**src/rtl/fanout_tree_monitor.sv**
```systemverilog
// Output-side checker for a buffered inverter fanout tree: compares every leaf against ~source,
// masks settle windows after source edges, and gathers run statistics. Define FANOUT_MON_SKEW_EN for skew tracking.
module fanout_tree_monitor #(
    parameter int NUM_OUT    = 20,
    parameter int SETTLE_CYC = 2,
    parameter int WINDOW     = 256,
    parameter int CNT_W      = 16
) (
    input  logic               clk,
    input  logic               rst_n,
    input  logic               ref_in,
    input  logic [NUM_OUT-1:0] tree_out,
    input  logic               arm,
    input  logic               clear,
    output logic               busy,
    output logic               done,
    output logic               err_flag,
    output logic [NUM_OUT-1:0] err_mask,
    output logic [CNT_W-1:0]   err_count,
    output logic [CNT_W-1:0]   chk_count,
    output logic [7:0]         skew_max
);

    localparam int SW = $clog2(SETTLE_CYC + 2);

    typedef enum logic [1:0] {
        S_IDLE   = 2'd0,
        S_SETTLE = 2'd1,
        S_CHECK  = 2'd2,
        S_DONE   = 2'd3
    } state_t;

    function automatic logic [CNT_W-1:0] sat_inc(input logic [CNT_W-1:0] v);
        sat_inc = (&v) ? v : v + 1'b1;
    endfunction

    state_t             state_q, state_d;
    logic               ref_q, ref_qq;
    logic [NUM_OUT-1:0] out_q;
    logic [SW-1:0]      settle_q, settle_d;
    logic [SW-1:0]      fcnt_q, fcnt_d;
    logic [CNT_W-1:0]   chk_q, chk_d;
    logic [CNT_W-1:0]   err_q, err_d;
    logic [NUM_OUT-1:0] mask_q, mask_d;
    logic [CNT_W:0]     chk_nxt;
    logic [NUM_OUT-1:0] mm;
    logic               src_chg;
    logic               suppress;
    logic               compare;
    logic               clr_stats;

    // Input sample stage
    always_ff @(posedge clk or negedge rst_n) begin
        if (!rst_n) begin
            ref_q  <= 1'b0;
            ref_qq <= 1'b0;
            out_q  <= '0;
        end else begin
            ref_q  <= ref_in;
            ref_qq <= ref_q;
            out_q  <= tree_out;
        end
    end

    assign src_chg  = ref_q ^ ref_qq;
    assign mm       = out_q ^ {NUM_OUT{~ref_q}};
    assign suppress = src_chg || (settle_q != '0);
    assign compare  = (state_q == S_CHECK) && !suppress;
    assign chk_nxt  = {1'b0, chk_q} + 1'b1;

    // The source-edge masking runs regardless of FSM state so an edge just before CHECK is still hidden.
    always_comb begin
        settle_d = settle_q;
        if (src_chg) begin
            settle_d = SW'(SETTLE_CYC);
        end else if (settle_q != '0) begin
            settle_d = settle_q - 1'b1;
        end
    end

    always_comb begin
        state_d   = state_q;
        fcnt_d    = fcnt_q;
        clr_stats = 1'b0;
        case (state_q)
            S_IDLE, S_DONE: begin
                if (arm) begin
                    state_d   = S_SETTLE;
                    fcnt_d    = SW'(SETTLE_CYC);
                    clr_stats = 1'b1;
                end
            end
            S_SETTLE: begin
                if (fcnt_q == '0) begin
                    state_d = S_CHECK;
                end else begin
                    fcnt_d = fcnt_q - 1'b1;
                end
            end
            S_CHECK: begin
                if (compare && (chk_nxt == (CNT_W+1)'(WINDOW))) begin
                    state_d = S_DONE;
                end
            end
            default: state_d = S_IDLE;
        endcase
        if (clear) begin
            state_d   = S_IDLE;
            fcnt_d    = '0;
            clr_stats = 1'b1;
        end
    end

    always_comb begin
        chk_d  = chk_q;
        err_d  = err_q;
        mask_d = mask_q;
        if (clr_stats) begin
            chk_d  = '0;
            err_d  = '0;
            mask_d = '0;
        end else if (compare) begin
            chk_d  = chk_nxt[CNT_W-1:0];
            mask_d = mask_q | mm;
            if (mm != '0) begin
                err_d = sat_inc(err_q);
            end
        end
    end

    // Control and statistics stage
    always_ff @(posedge clk or negedge rst_n) begin
        if (!rst_n) begin
            state_q  <= S_IDLE;
            fcnt_q   <= '0;
            settle_q <= '0;
            chk_q    <= '0;
            err_q    <= '0;
            mask_q   <= '0;
        end else begin
            state_q  <= state_d;
            fcnt_q   <= fcnt_d;
            settle_q <= settle_d;
            chk_q    <= chk_d;
            err_q    <= err_d;
            mask_q   <= mask_d;
        end
    end

`ifdef FANOUT_MON_SKEW_EN
    logic [7:0] lag_q, lag_d;
    logic       lag_act_q, lag_act_d;
    logic [7:0] skew_q, skew_d;

    // Lag counts mismatching cycles from the source edge (inclusive) to the first fully matching cycle.
    always_comb begin
        lag_d     = lag_q;
        lag_act_d = lag_act_q;
        skew_d    = skew_q;
        if (src_chg) begin
            lag_d     = (mm != '0) ? 8'd1 : 8'd0;
            lag_act_d = (mm != '0);
        end else if (lag_act_q) begin
            if (mm != '0) begin
                lag_d = (&lag_q) ? lag_q : lag_q + 8'd1;
            end else begin
                lag_act_d = 1'b0;
                if (((state_q == S_SETTLE) || (state_q == S_CHECK)) && (lag_q > skew_q)) begin
                    skew_d = lag_q;
                end
            end
        end
        if (clr_stats) begin
            skew_d = '0;
        end
    end

    always_ff @(posedge clk or negedge rst_n) begin
        if (!rst_n) begin
            lag_q     <= '0;
            lag_act_q <= 1'b0;
            skew_q    <= '0;
        end else begin
            lag_q     <= lag_d;
            lag_act_q <= lag_act_d;
            skew_q    <= skew_d;
        end
    end

    assign skew_max = skew_q;
`else
    assign skew_max = 8'd0;
`endif

    assign busy      = (state_q == S_SETTLE) || (state_q == S_CHECK);
    assign done      = (state_q == S_DONE);
    assign err_flag  = |mask_q;
    assign err_mask  = mask_q;
    assign err_count = err_q;
    assign chk_count = chk_q;

endmodule

```
**config.mk**
```make
export PLATFORM = ihp-sg13g2
export DESIGN_NAME = fanout_tree_monitor
export DESIGN_NICKNAME = d
export VERILOG_FILES = /design/src/rtl/fanout_tree_monitor.sv
export SDC_FILE = /design/constraint.sdc
export NUM_CORES = 1
export LEC_CHECK = 0
export BUFFER_PORTS_ARGS = -buffer_cell sg13g2_buf_1
export CORE_ASPECT_RATIO = 0.6
export CORE_UTILIZATION = 45
export DETAILED_ROUTE_END_ITERATION = 7
export GPL_TIMING_DRIVEN = 0
export PLACE_DENSITY = 0.69
export SLEW_MARGIN = 20
export SYNTH_ARGS = -nofsm -noshare
export SYNTH_HDL_FRONTEND = slang
export SYNTH_SLANG_ARGS = --single-unit
```
**constraint.sdc**
```tcl
create_clock -name clk -period 1.8 [get_ports clk]
set_clock_uncertainty 0.05 [all_clocks]
set_input_delay 0.36 -clock clk [delete_from_list [all_inputs] [get_ports clk]]
set_output_delay 0.36 -clock clk [all_outputs]
set_load 0.005 [all_outputs]
```
==> impl_metrics.ini, run 1 <==
[outcome]
status = complete, but fails checks
violations = max-fanout violations

[timing]
drv_fanout = 1
timing_hold_violations_final = 0
min_period_ns = 1.66
period_share_pct = 92.2
timing.final.max_slew_violations = 0
slew_headroom_pct = 86.4
worst_tran_pin_value_ns = 0.340
finish_stage_setup_viols = 0
max_freq_mhz = 602

[detailed_routing]
wl_microns = 14200
drtPass1Iterations = 4
drc = 0
detail_route.wl_per_cell_microns = 28.4
drt_first_iter_violations = 83
routed-via-count = 2986
vias_per_cell = 5.98
number_of_nets_with_antenna_violations_after_detailed_routing = 0

[clocking]
total_clock_buffers_created_by_cts = 17
cts_num_sinks = 80
cts_tree = done
clk_pin_slew_ns = 0.03
cts_buffer_depth = 2
cts_htree_levels = 4
clock_latency_ns = 0.29
ctsRootBufferMaster = sg13g2_buf_8
ctsHoldBuffers = 0

[flow_run]
drv_cap = 0

[layout]
post_layout_nonfiller_instances = 499
final_net_count = 526
diodes = 0
post_route_cells_drive_above_1_share_pct = 6.21
area_growth_synth_to_finish_pct = 24.0
finalCoreUtilization_pct = 58.8

[global_route]
grt_util_all_layers_pct = 7.81
number_of_antenna_violations_at_the_first_check_in_global_routing = 0
first_global_vias = 3267
grt.overflow.total = 0
grt_pass1_wl_microns = 22100
grt_max_degree = 17

[die]
total_number_of_tap_cells = 0
io_pins = 88
start_util_pct = 47.4
row_count = 24
dieHeight_microns = 130
chipWidth_microns = 194
core_region_area_sq_mm = 0.0143
die_outline_area_sq_mm = 0.0252

[synth]
synth_common_cells = sg13g2_dfrbpq_1 (80), sg13g2_nor2_1 (48), sg13g2_a21oi_1 (34)
syn_avg_cell_area_sq_um = 18.6
yosysUniqueCellTypes = 30
seq_total_area_yosys_pct = 57.8
synthMostInstantiatedCell = sg13g2_dfrbpq_1
synthesis.area_sq_mm = 0.00679
yosys.area.top_type = sg13g2_dfrbpq_1
synth_largest_type_area_fraction_pct = 57.8
synthesis.yosys.warnings = 1
netlist_top_cells_area = sg13g2_dfrbpq_1 (58%), sg13g2_nor2_1 (5.1%), sg13g2_a21oi_1 (4.5%)
ys_dominant_reg_cell = sg13g2_dfrbpq_1
ys_ff_latch = 80
syn-instance-count = 365

[critical_path]
timing.setup.critical_path_class = flop to flop
reg2reg_end = err_count[12]$_DFFE_PN0P_
worst-endpoint-arrival_ns = 1.79
crit_path_end_kind = flop
worst_r2r_path_depth = 8
crit_end = err_count[12]$_DFFE_PN0P_
reg2reg_setup_slack_ns = 0.14
critical_path.reg2reg.startpoint = state_q[0]$_DFFE_PN0P_
required_ns = 1.93
worst_setup_path_startpoint = state_q[0]$_DFFE_PN0P_
path_max_fanout = 8
startpoint_type = flop

[pwr]
vdd_ir_drop_max_v = 0.0153
power_density_mw_per_mm2 = 539
leakagePower_nw = 420

[hold_path]
holdPathStages = 1
min-delay-path-class = input port to flop
hold_path.startpoint = tree_out[1]

[place]
place.detailed.hpwl_microns = 11200
port-buffer-count = 79
placed_cells_incl_taps = 479
gp_routability_congestion = 0.508
==> layout by cell type, fill, tap and decap left out, drive strengths merged <==
| cell type | netlist | layout |
|---|---|---|
| buf | 23 | 150 |
| dfrbpq | 80 | 80 |
| nor2 | 48 | 48 |
| a21oi | 34 | 34 |
| xnor2 | 21 | 21 |
| nand4 | 20 | 20 |
| nand3 | 13 | 13 |
| nor2b | 13 | 13 |
| and2 | 12 | 12 |
| xor2 | 12 | 12 |
| nand2 | 11 | 11 |
| nor4 | 11 | 11 |
| o21ai | 8 | 8 |
| mux2 | 8 | 8 |
| tielo | 1 | 8 |
| nand2b | 8 | 8 |
| and3 | 7 | 7 |
| inv | 6 | 6 |
| or4 | 5 | 5 |
| and4 | 5 | 5 |
| or3 | 5 | 5 |
| nor3 | 4 | 4 |
| a22oi | 4 | 4 |
| a21o | 3 | 3 |
| nand3b | 1 | 1 |
| a221oi | 1 | 1 |
| or2 | 1 | 1 |
==> routing by layer <==
metal,wire length (microns),GRT usage [%],up-vias
Metal3,7210,14.3,47
Metal1,-,-,1598
Metal2,6760,17.1,1341
Metal5,0,0,-
Metal4,195,0,0
==> worst min path at each step <==
stage                                endpoint  slack (ns)
after global placement       ref_qq$_DFF_PN0_        0.15
after global routing      out_q[14]$_DFF_PN0_        0.06
after floorplan              ref_qq$_DFF_PN0_        0.15
after detailed placement     ref_qq$_DFF_PN0_        0.15
final                      out_q[1]$_DFF_PN0_        0.09
after CTS                 out_q[14]$_DFF_PN0_        0.07
==> final cells by class <==
class | instances | area, sq um
tie cells | 8 | 58.1
fillers | 752 | 5910
flip-flops and latches | 80 | 3920
inverters | 6 | 32.7
clock buffers | 17 | 749
multi-input cells | 255 | 2660
plain buffers | 23 | 178
repair buffers | 110 | 816
==> power breakdown <==
part	internal [mW]	switching [mW]	total (mW)
sequential	2.43	0.0252	2.46
combinational	0.0723	0.112	0.185
clock	1.33	0.561	1.89
total	3.84	0.698	4.53
==> worst max-delay path: stages (launching register included) <==
cell and delay, ns:
sg13g2_dfrbpq_1 0.23, sg13g2_nand2b_2 0.17, sg13g2_nor4_2 0.17, sg13g2_buf_1 0.15
sg13g2_and4_1 0.23, sg13g2_and3_1 0.14, sg13g2_buf_2 0.11, sg13g2_nand4_1 0.14
sg13g2_mux2_1 0.15
==> flip-flops by register name, summed over array words and instances, names as in the netlist <==
| signal | flops |
|---|---|
| settle_q | 2 |
| ref_q | 1 |
| err_mask | 20 |
| chk_count | 16 |
| ref_qq | 1 |
| out_q | 20 |
| fcnt_q | 2 |
| state_q | 2 |
| err_count | 16 |
==> cell families after synthesis <==
kind of cell / count (synthesis) / share of synthesized area [%]
muxes: 8 / 2.14
xor gates and xnor gates: 33 / 7.06
and+or+nand+nor: 164 / 22.8
AOI/OAI and AO/OA: 50 / 7.03
buffers and inverters: 29 / 3.07
other: 1 / 0.107
DFF: 80 / 57.8
==> stage by stage <==
| stage | area, sq um | worst slack [ns] | TNS [ns] | power, mW | hold slack (ns) |
|---|---|---|---|---|---|
| after floorplan | 6840 | 0.365 | 0 | 2.57 | 0.145 |
| after global placement | 7410 | -0.749 | -58.29 | 2.65 | 0.155 |
| after detailed placement | 7610 | -0.0928 | -0.265 | 2.66 | 0.153 |
| after CTS | 8380 | 0.0429 | 0 | 4.55 | 0.0720 |
| after global routing | 8420 | -0.00328 | -0.00328 | 4.65 | 0.0619 |
| final | 8420 | 0.140 | 0 | 4.53 | 0.0932 |
==> repair_timing <==
item,CTS,global route
pin swaps,1,4
endpoints found under the setup margin,19,38
resized for setup,3,9
setup buffers,1,2
(Power assumes the default switching activity.)
==> run 2, diff against run 1 <==
--- a/config.mk
+++ b/config.mk
@@ -10,6 +10,7 @@
 export CORE_UTILIZATION = 45
 export DETAILED_ROUTE_END_ITERATION = 7
 export GPL_TIMING_DRIVEN = 0
+export HOLD_SLACK_MARGIN = 0.15
 export PLACE_DENSITY = 0.69
 export SLEW_MARGIN = 20
 export SYNTH_ARGS = -nofsm -noshare
==> impl_metrics.ini, run 2 (synthesis results as in run 1) <==
[die]
start_util_pct = 47.4
chipWidth_microns = 194
row_count = 24
die_outline_area_sq_mm = 0.0252
io_pins = 88
core_region_area_sq_mm = 0.0143
dieHeight_microns = 130
total_number_of_tap_cells = 0

[detailed_routing]
drtPass1Iterations = 4
drc = 0
wl_microns = 14300
routed-via-count = 3063
detail_route.wl_per_cell_microns = 27.6
drt_first_iter_violations = 82
vias_per_cell = 5.89
number_of_nets_with_antenna_violations_after_detailed_routing = 0

[clocking]
cts_htree_levels = 4
ctsRootBufferMaster = sg13g2_buf_8
cts_buffer_depth = 2
clk_pin_slew_ns = 0.03
clock_latency_ns = 0.30
cts_tree = done
total_clock_buffers_created_by_cts = 17
cts_num_sinks = 80

[global_route]
grt.overflow.total = 0
number_of_antenna_violations_at_the_first_check_in_global_routing = 0
grt_util_all_layers_pct = 7.90
grt_max_degree = 17
grt_pass1_wl_microns = 22500
first_global_vias = 3357

[timing]
timing.final.max_slew_violations = 0
finish_stage_setup_viols = 0
min_period_ns = 1.66
worst_tran_pin_value_ns = 0.340
max_freq_mhz = 602
drv_fanout = 1
slew_headroom_pct = 86.4
fin_tns_setup_ns = 0
period_share_pct = 92.3
timing_hold_violations_final = 0

[layout]
most_frequent_standard_cell_in_the_layout_excluding_fill_and_tap_cells = sg13g2_buf_1
diodes = 0
mostFrequentLayoutCells = sg13g2_buf_1 (123), sg13g2_dfrbpq_1 (80), sg13g2_nor2_1 (48)
final_net_count = 547
area_growth_synth_to_finish_pct = 29.1
post_route_cells_drive_above_1_share_pct = 5.96

[pwr]
leakagePower_nw = 406
p_sw_uw = 706
proportion_of_power_drawn_by_flip_flops_and_latches_pct = 53.9
power.clock.fraction_pct = 41.5
internal_cell_power_mw = 3.86
power_density_mw_per_mm2 = 521
p_comb_share_pct = 4.6
vdd_ir_drop_max_v = 0.0153
power.total_mw = 4.57
swShare_pct = 15.5

[critical_path]
critical-path-top-delay-family = simple AND/OR/NAND/NOR gates
worst_path_max_delay_cell = sg13g2_dfrbpq_1
required_ns = 1.93
cp_cell_instances = nand2b_2 > nor4_2 > buf_1 > and4_1 > and3_1 > buf_2 > nand4_1 > mux2_1
reg2reg_setup_slack_ns = 0.14
timing.setup.critical_path_class = flop to flop
crit_path_end_kind = flop
worst-endpoint-arrival_ns = 1.79
cp_peak_stage_delay_ns = 0.23
path_max_fanout = 8
startpoint_type = flop
crit_buf_inv = 2

[outcome]
status = complete, but fails checks
violations = max-fanout violations

[place]
place.detailed.hpwl_microns = 11200
port-buffer-count = 79
gp_routability_congestion = 0.508

[hold_path]
min-delay-path-class = flop to flop

[flow_run]
drv_cap = 0
[run 2: cell count changes in the layout (fill, tap and decap cells not counted)]
cell	change
sg13g2_dlygate4sd3_1	+21
[run 2: final cells by class]
type	instances	area (sq um)
inverter	6	32.7
multi-input combinational	255	2660
sequential	80	3920
fill	728	5570
buffer	23	178
tie	8	58.1
timing repair buffer	131	1160
clock buffer	17	749
[run 2: stage by stage]
step	cells	util [%]	instance area [sq um]	hold slack, ns	setup slack (ns)
global route	520	61.1	8760	0.158	-0.00328
global placement	451	51.7	7410	0.155	-0.749
detailed placement	479	53.1	7610	0.153	-0.0928
CTS	518	60.9	8720	0.154	0.0429
floorplan	372	-	6840	0.145	0.365
finish	520	61.1	8760	0.158	0.138
[run 2: timing repair]
action | in CTS | in global routing
hold buffers | 21 | 0
pin swaps | 1 | 4
cloned | 0 | 0
endpoints found under the setup margin | 19 | 37
endpoints found under the hold margin | 21 | 0
setup buffers | 1 | 2
gates resized for setup | 3 | 9
[run 2: worst paths after layout]
path	from	cells after the start	to
max	state_q[0]$_DFFE_PN0P_	8	err_count[12]$_DFFE_PN0P_
max reg2reg	state_q[0]$_DFFE_PN0P_	8	err_count[12]$_DFFE_PN0P_
min in group asynchronous	rst_n	2	err_count[13]$_DFFE_PN0P_
min reg2reg	ref_q$_DFF_PN0_	0	ref_qq$_DFF_PN0_
min	ref_q$_DFF_PN0_	0	ref_qq$_DFF_PN0_
max in group asynchronous	rst_n	4	settle_q[0]$_DFFE_PN0P_
[run 2: power by group through the flow]
stage                     clock network [mW]  registers [mW]  logic (mW)
after CTS                               1.91            2.46       0.209
final                                   1.89            2.46       0.212
after global placement                     0            2.49       0.158
after global routing                    1.98            2.46       0.237
after floorplan                            0            2.47      0.0948
after detailed placement                   0            2.48       0.179
[run 2: metal layers]
layer | global-route usage [%] | up-vias | part of all wire [%] | wire, microns
Metal5 | 0 | - | 0.18 | 26
Metal4 | 0 | 2 | 1.6 | 228
Metal1 | - | 1637 | - | -
Metal2 | 17.4 | 1381 | 48 | 6900
Metal3 | 14.4 | 43 | 50 | 7200
==> run 3, diff against run 2 <==
--- a/config.mk
+++ b/config.mk
@@ -5,13 +5,15 @@
 export SDC_FILE = /design/constraint.sdc
 export NUM_CORES = 1
 export LEC_CHECK = 0
+export ABC_AREA = 1
 export BUFFER_PORTS_ARGS = -buffer_cell sg13g2_buf_1
 export CORE_ASPECT_RATIO = 0.6
 export CORE_UTILIZATION = 45
 export DETAILED_ROUTE_END_ITERATION = 7
 export GPL_TIMING_DRIVEN = 0
 export HOLD_SLACK_MARGIN = 0.15
-export PLACE_DENSITY = 0.69
+export PLACE_DENSITY = 0.7
+export REMOVE_ABC_BUFFERS = 1
 export SLEW_MARGIN = 20
 export SYNTH_ARGS = -nofsm -noshare
 export SYNTH_HDL_FRONTEND = slang
==> impl_metrics.ini, run 3 <==
[timing]
worst_tran_pin_value_ns = 0.235
slew_headroom_pct = 90.6
max_freq_mhz = 559
grt_setup_unrepaired = yes
timing.final.max_slew_violations = 0
period_share_pct = 99.4
fin_tns_setup_ns = 0
setup_ws_ns = 0.0104
finish_stage_setup_viols = 0
timing_hold_violations_final = 0
drv_fanout = 1
min_period_ns = 1.79

[place]
port-buffer-count = 79
gp_routability_congestion = 0.531
place.detailed.hpwl_microns = 10200
placement.setup.worst_slack_ns = -0.667

[global_route]
grt.overflow.total = 0
number_of_antenna_violations_at_the_first_check_in_global_routing = 0
first_global_vias = 3127
grt_max_degree = 17
grt_util_all_layers_pct = 7.66
grt_pass1_wl_microns = 21100

[critical_path]
critical-path-top-delay-family = buffers and inverters
path_max_fanout = 8
worst_r2r_path_depth = 19
worst_path_max_delay_cell = sg13g2_dfrbpq_2
reg2reg_setup_slack_ns = 0.01
cp_peak_stage_delay_ns = 0.19
crit_path_end_kind = flop
timing.setup.critical_path_class = flop to flop
worst-endpoint-arrival_ns = 1.92
timing.critical_path.depth = 19
cp_cell_instances = buf_8 > buf_8 > xor2_1 > buf_1 > buf_1 > buf_1 > buf_1 > buf_1 > buf_1 > buf_1 > buf_1 > buf_1 > buf_1 > buf_1 > buf_1 > buf_1 > buf_1 > buf_1 > o21ai_1
reg2reg_end = err_mask[12]$_DFFE_PN0P_
startpoint_type = flop
required_ns = 1.93
critical_path.reg2reg.startpoint = ref_q$_DFF_PN0_
most_used_cell_cp = sg13g2_buf_1
crit_buf_inv = 17

[layout]
diodes = 0
multi_input_comb_area_sq_mm = 0.00235
finalCoreUtilization_pct = 62.8
mostFrequentLayoutCells = sg13g2_buf_1 (130), sg13g2_dfrbpq_1 (76), sg13g2_nand2_1 (42)
post_route_cells_drive_above_1_share_pct = 12.8
area.sequential_sq_mm = 0.00393
most_frequent_standard_cell_in_the_layout_excluding_fill_and_tap_cells = sg13g2_buf_1
final_net_count = 576
fill_cells = 698
area_growth_synth_to_finish_pct = 34.8

[hold_path]
holdPathStages = 1
hold_path.startpoint = settle_q[0]$_DFFE_PN0P_
min-delay-path-class = flop to flop
timing.hold.worst_endpoint = settle_q[0]$_DFFE_PN0P_

[synth]
netlist_top_cells_area = sg13g2_dfrbpq_1 (60%), sg13g2_nand2_1 (5.1%), sg13g2_nor2_1 (4.1%)
ys_ff_latch = 80
syn-instance-count = 377
yosysUniqueCellTypes = 31
synthesis.yosys.warnings = 1
syn_avg_cell_area_sq_um = 17.4
synthesis.area_sq_mm = 0.00657
seq_total_area_yosys_pct = 59.6
synth_largest_type_area_fraction_pct = 59.6
synthMostInstantiatedCell = sg13g2_dfrbpq_1
ys_dominant_reg_cell = sg13g2_dfrbpq_1
yosys.area.top_type = sg13g2_dfrbpq_1
synth_common_cells = sg13g2_dfrbpq_1 (80), sg13g2_nand2_1 (46), sg13g2_inv_1 (40)

[outcome]
violations = max-fanout violations
status = complete, but fails checks

[detailed_routing]
drtPass1Iterations = 4
routed-via-count = 3120
detail_route.wl_per_cell_microns = 25.5
drc = 0
drt_first_iter_violations = 184
wl_microns = 14000
number_of_nets_with_antenna_violations_after_detailed_routing = 0
vias_per_cell = 5.68

[clocking]
ctsRootBufferMaster = sg13g2_buf_8
cts_buffer_depth = 2
cts_tree = done
cts_htree_levels = 4
total_clock_buffers_created_by_cts = 17
clock_latency_ns = 0.29
cts_num_sinks = 80
clk_pin_slew_ns = 0.03

[pwr]
leakagePower_nw = 393
vdd_ir_drop_max_v = 0.0106
power_density_mw_per_mm2 = 576

[die]
io_pins = 88
dieHeight_microns = 129
die_outline_area_sq_mm = 0.0246
core_region_area_sq_mm = 0.0141
row_count = 24
start_util_pct = 46.6
total_number_of_tap_cells = 0
chipWidth_microns = 191

[flow_run]
drv_cap = 0
## run 3: cell count changes in the layout (fill, tap and decap cells not counted), moves of 13 or more
cell	previous run	this run
sg13g2_nor3_1	4	17
sg13g2_o21ai_1	8	29
sg13g2_nor2_1	48	29
sg13g2_nand4_1	20	7
sg13g2_inv_1	6	38
sg13g2_a21oi_1	34	16
sg13g2_nand2_1	11	42
## run 3: timing repair
action                                 CTS  global route
resized for setup                       27            21
pin swaps                                4            11
setup endpoints to repair               51            35
endpoints found under the hold margin   21             0
setup buffers                            5            31
hold buffers                            21             0
## run 3: cell type report
class                           count  area share (%)
Clock buffer                       17            8.46
Timing Repair Buffer              165            17.4
Tie cell                            8           0.655
Sequential cell                    80            44.3
Inverter                           42            2.70
Multi-Input combinational cell    237            26.5
## run 3: logic make-up after synthesis
group	synth area share, %
DFF	59.6
buffers and inverters	5.58
muxes	0.276
AOI/OAI and AO/OA	7.73
other	0.110
xor gates and xnor gates	5.30
and+or+nand+nor	21.4
## run 3: power breakdown
| group | internal [mW] | switching, mW |
|---|---|---|
| sequential | 2.50 | 0.0462 |
| combinational | 0.271 | 0.414 |
| clock | 1.33 | 0.544 |
## run 3: worst max-delay path by stage
stage	startpoint	endpoint	slack [ns]
2_1_floorplan	ref_q$_DFF_PN0_	chk_count[11]$_DFFE_PN0P_	-0.19
3_3_place_gp	ref_q$_DFF_PN0_	chk_count[13]$_DFFE_PN0P_	-0.99
3_5_place_dp	clear	err_mask[18]$_DFFE_PN0P_	-0.67
4_1_cts	ref_q$_DFF_PN0_	state_q[1]$_DFFE_PN0P_	0.004
5_1_grt	ref_q$_DFF_PN0_	err_mask[12]$_DFFE_PN0P_	-0.06
6_report	ref_q$_DFF_PN0_	err_mask[12]$_DFFE_PN0P_	0.01
## run 3: through the flow
step | instance area [sq um] | hold slack (ns) | power, mW | std cells
global placement | 7060 | 0.220 | 3.01 | 446
floorplan | 6490 | 0.210 | 2.83 | 367
CTS | 8510 | 0.238 | 5.06 | 518
detailed placement | 7270 | 0.230 | 3.07 | 475
finish | 8860 | 0.238 | 5.10 | 549
global route | 8860 | 0.261 | 5.28 | 549
## run 3: layer usage
metal / global-route usage (%) / routed length, microns / up-vias
Metal1: - / - / 1634
Metal2: 17.6 / 6870 / 1417
Metal5: 0 / 0 / -
Metal4: 0.0569 / 416 / 0
Metal3: 13.4 / 6710 / 69
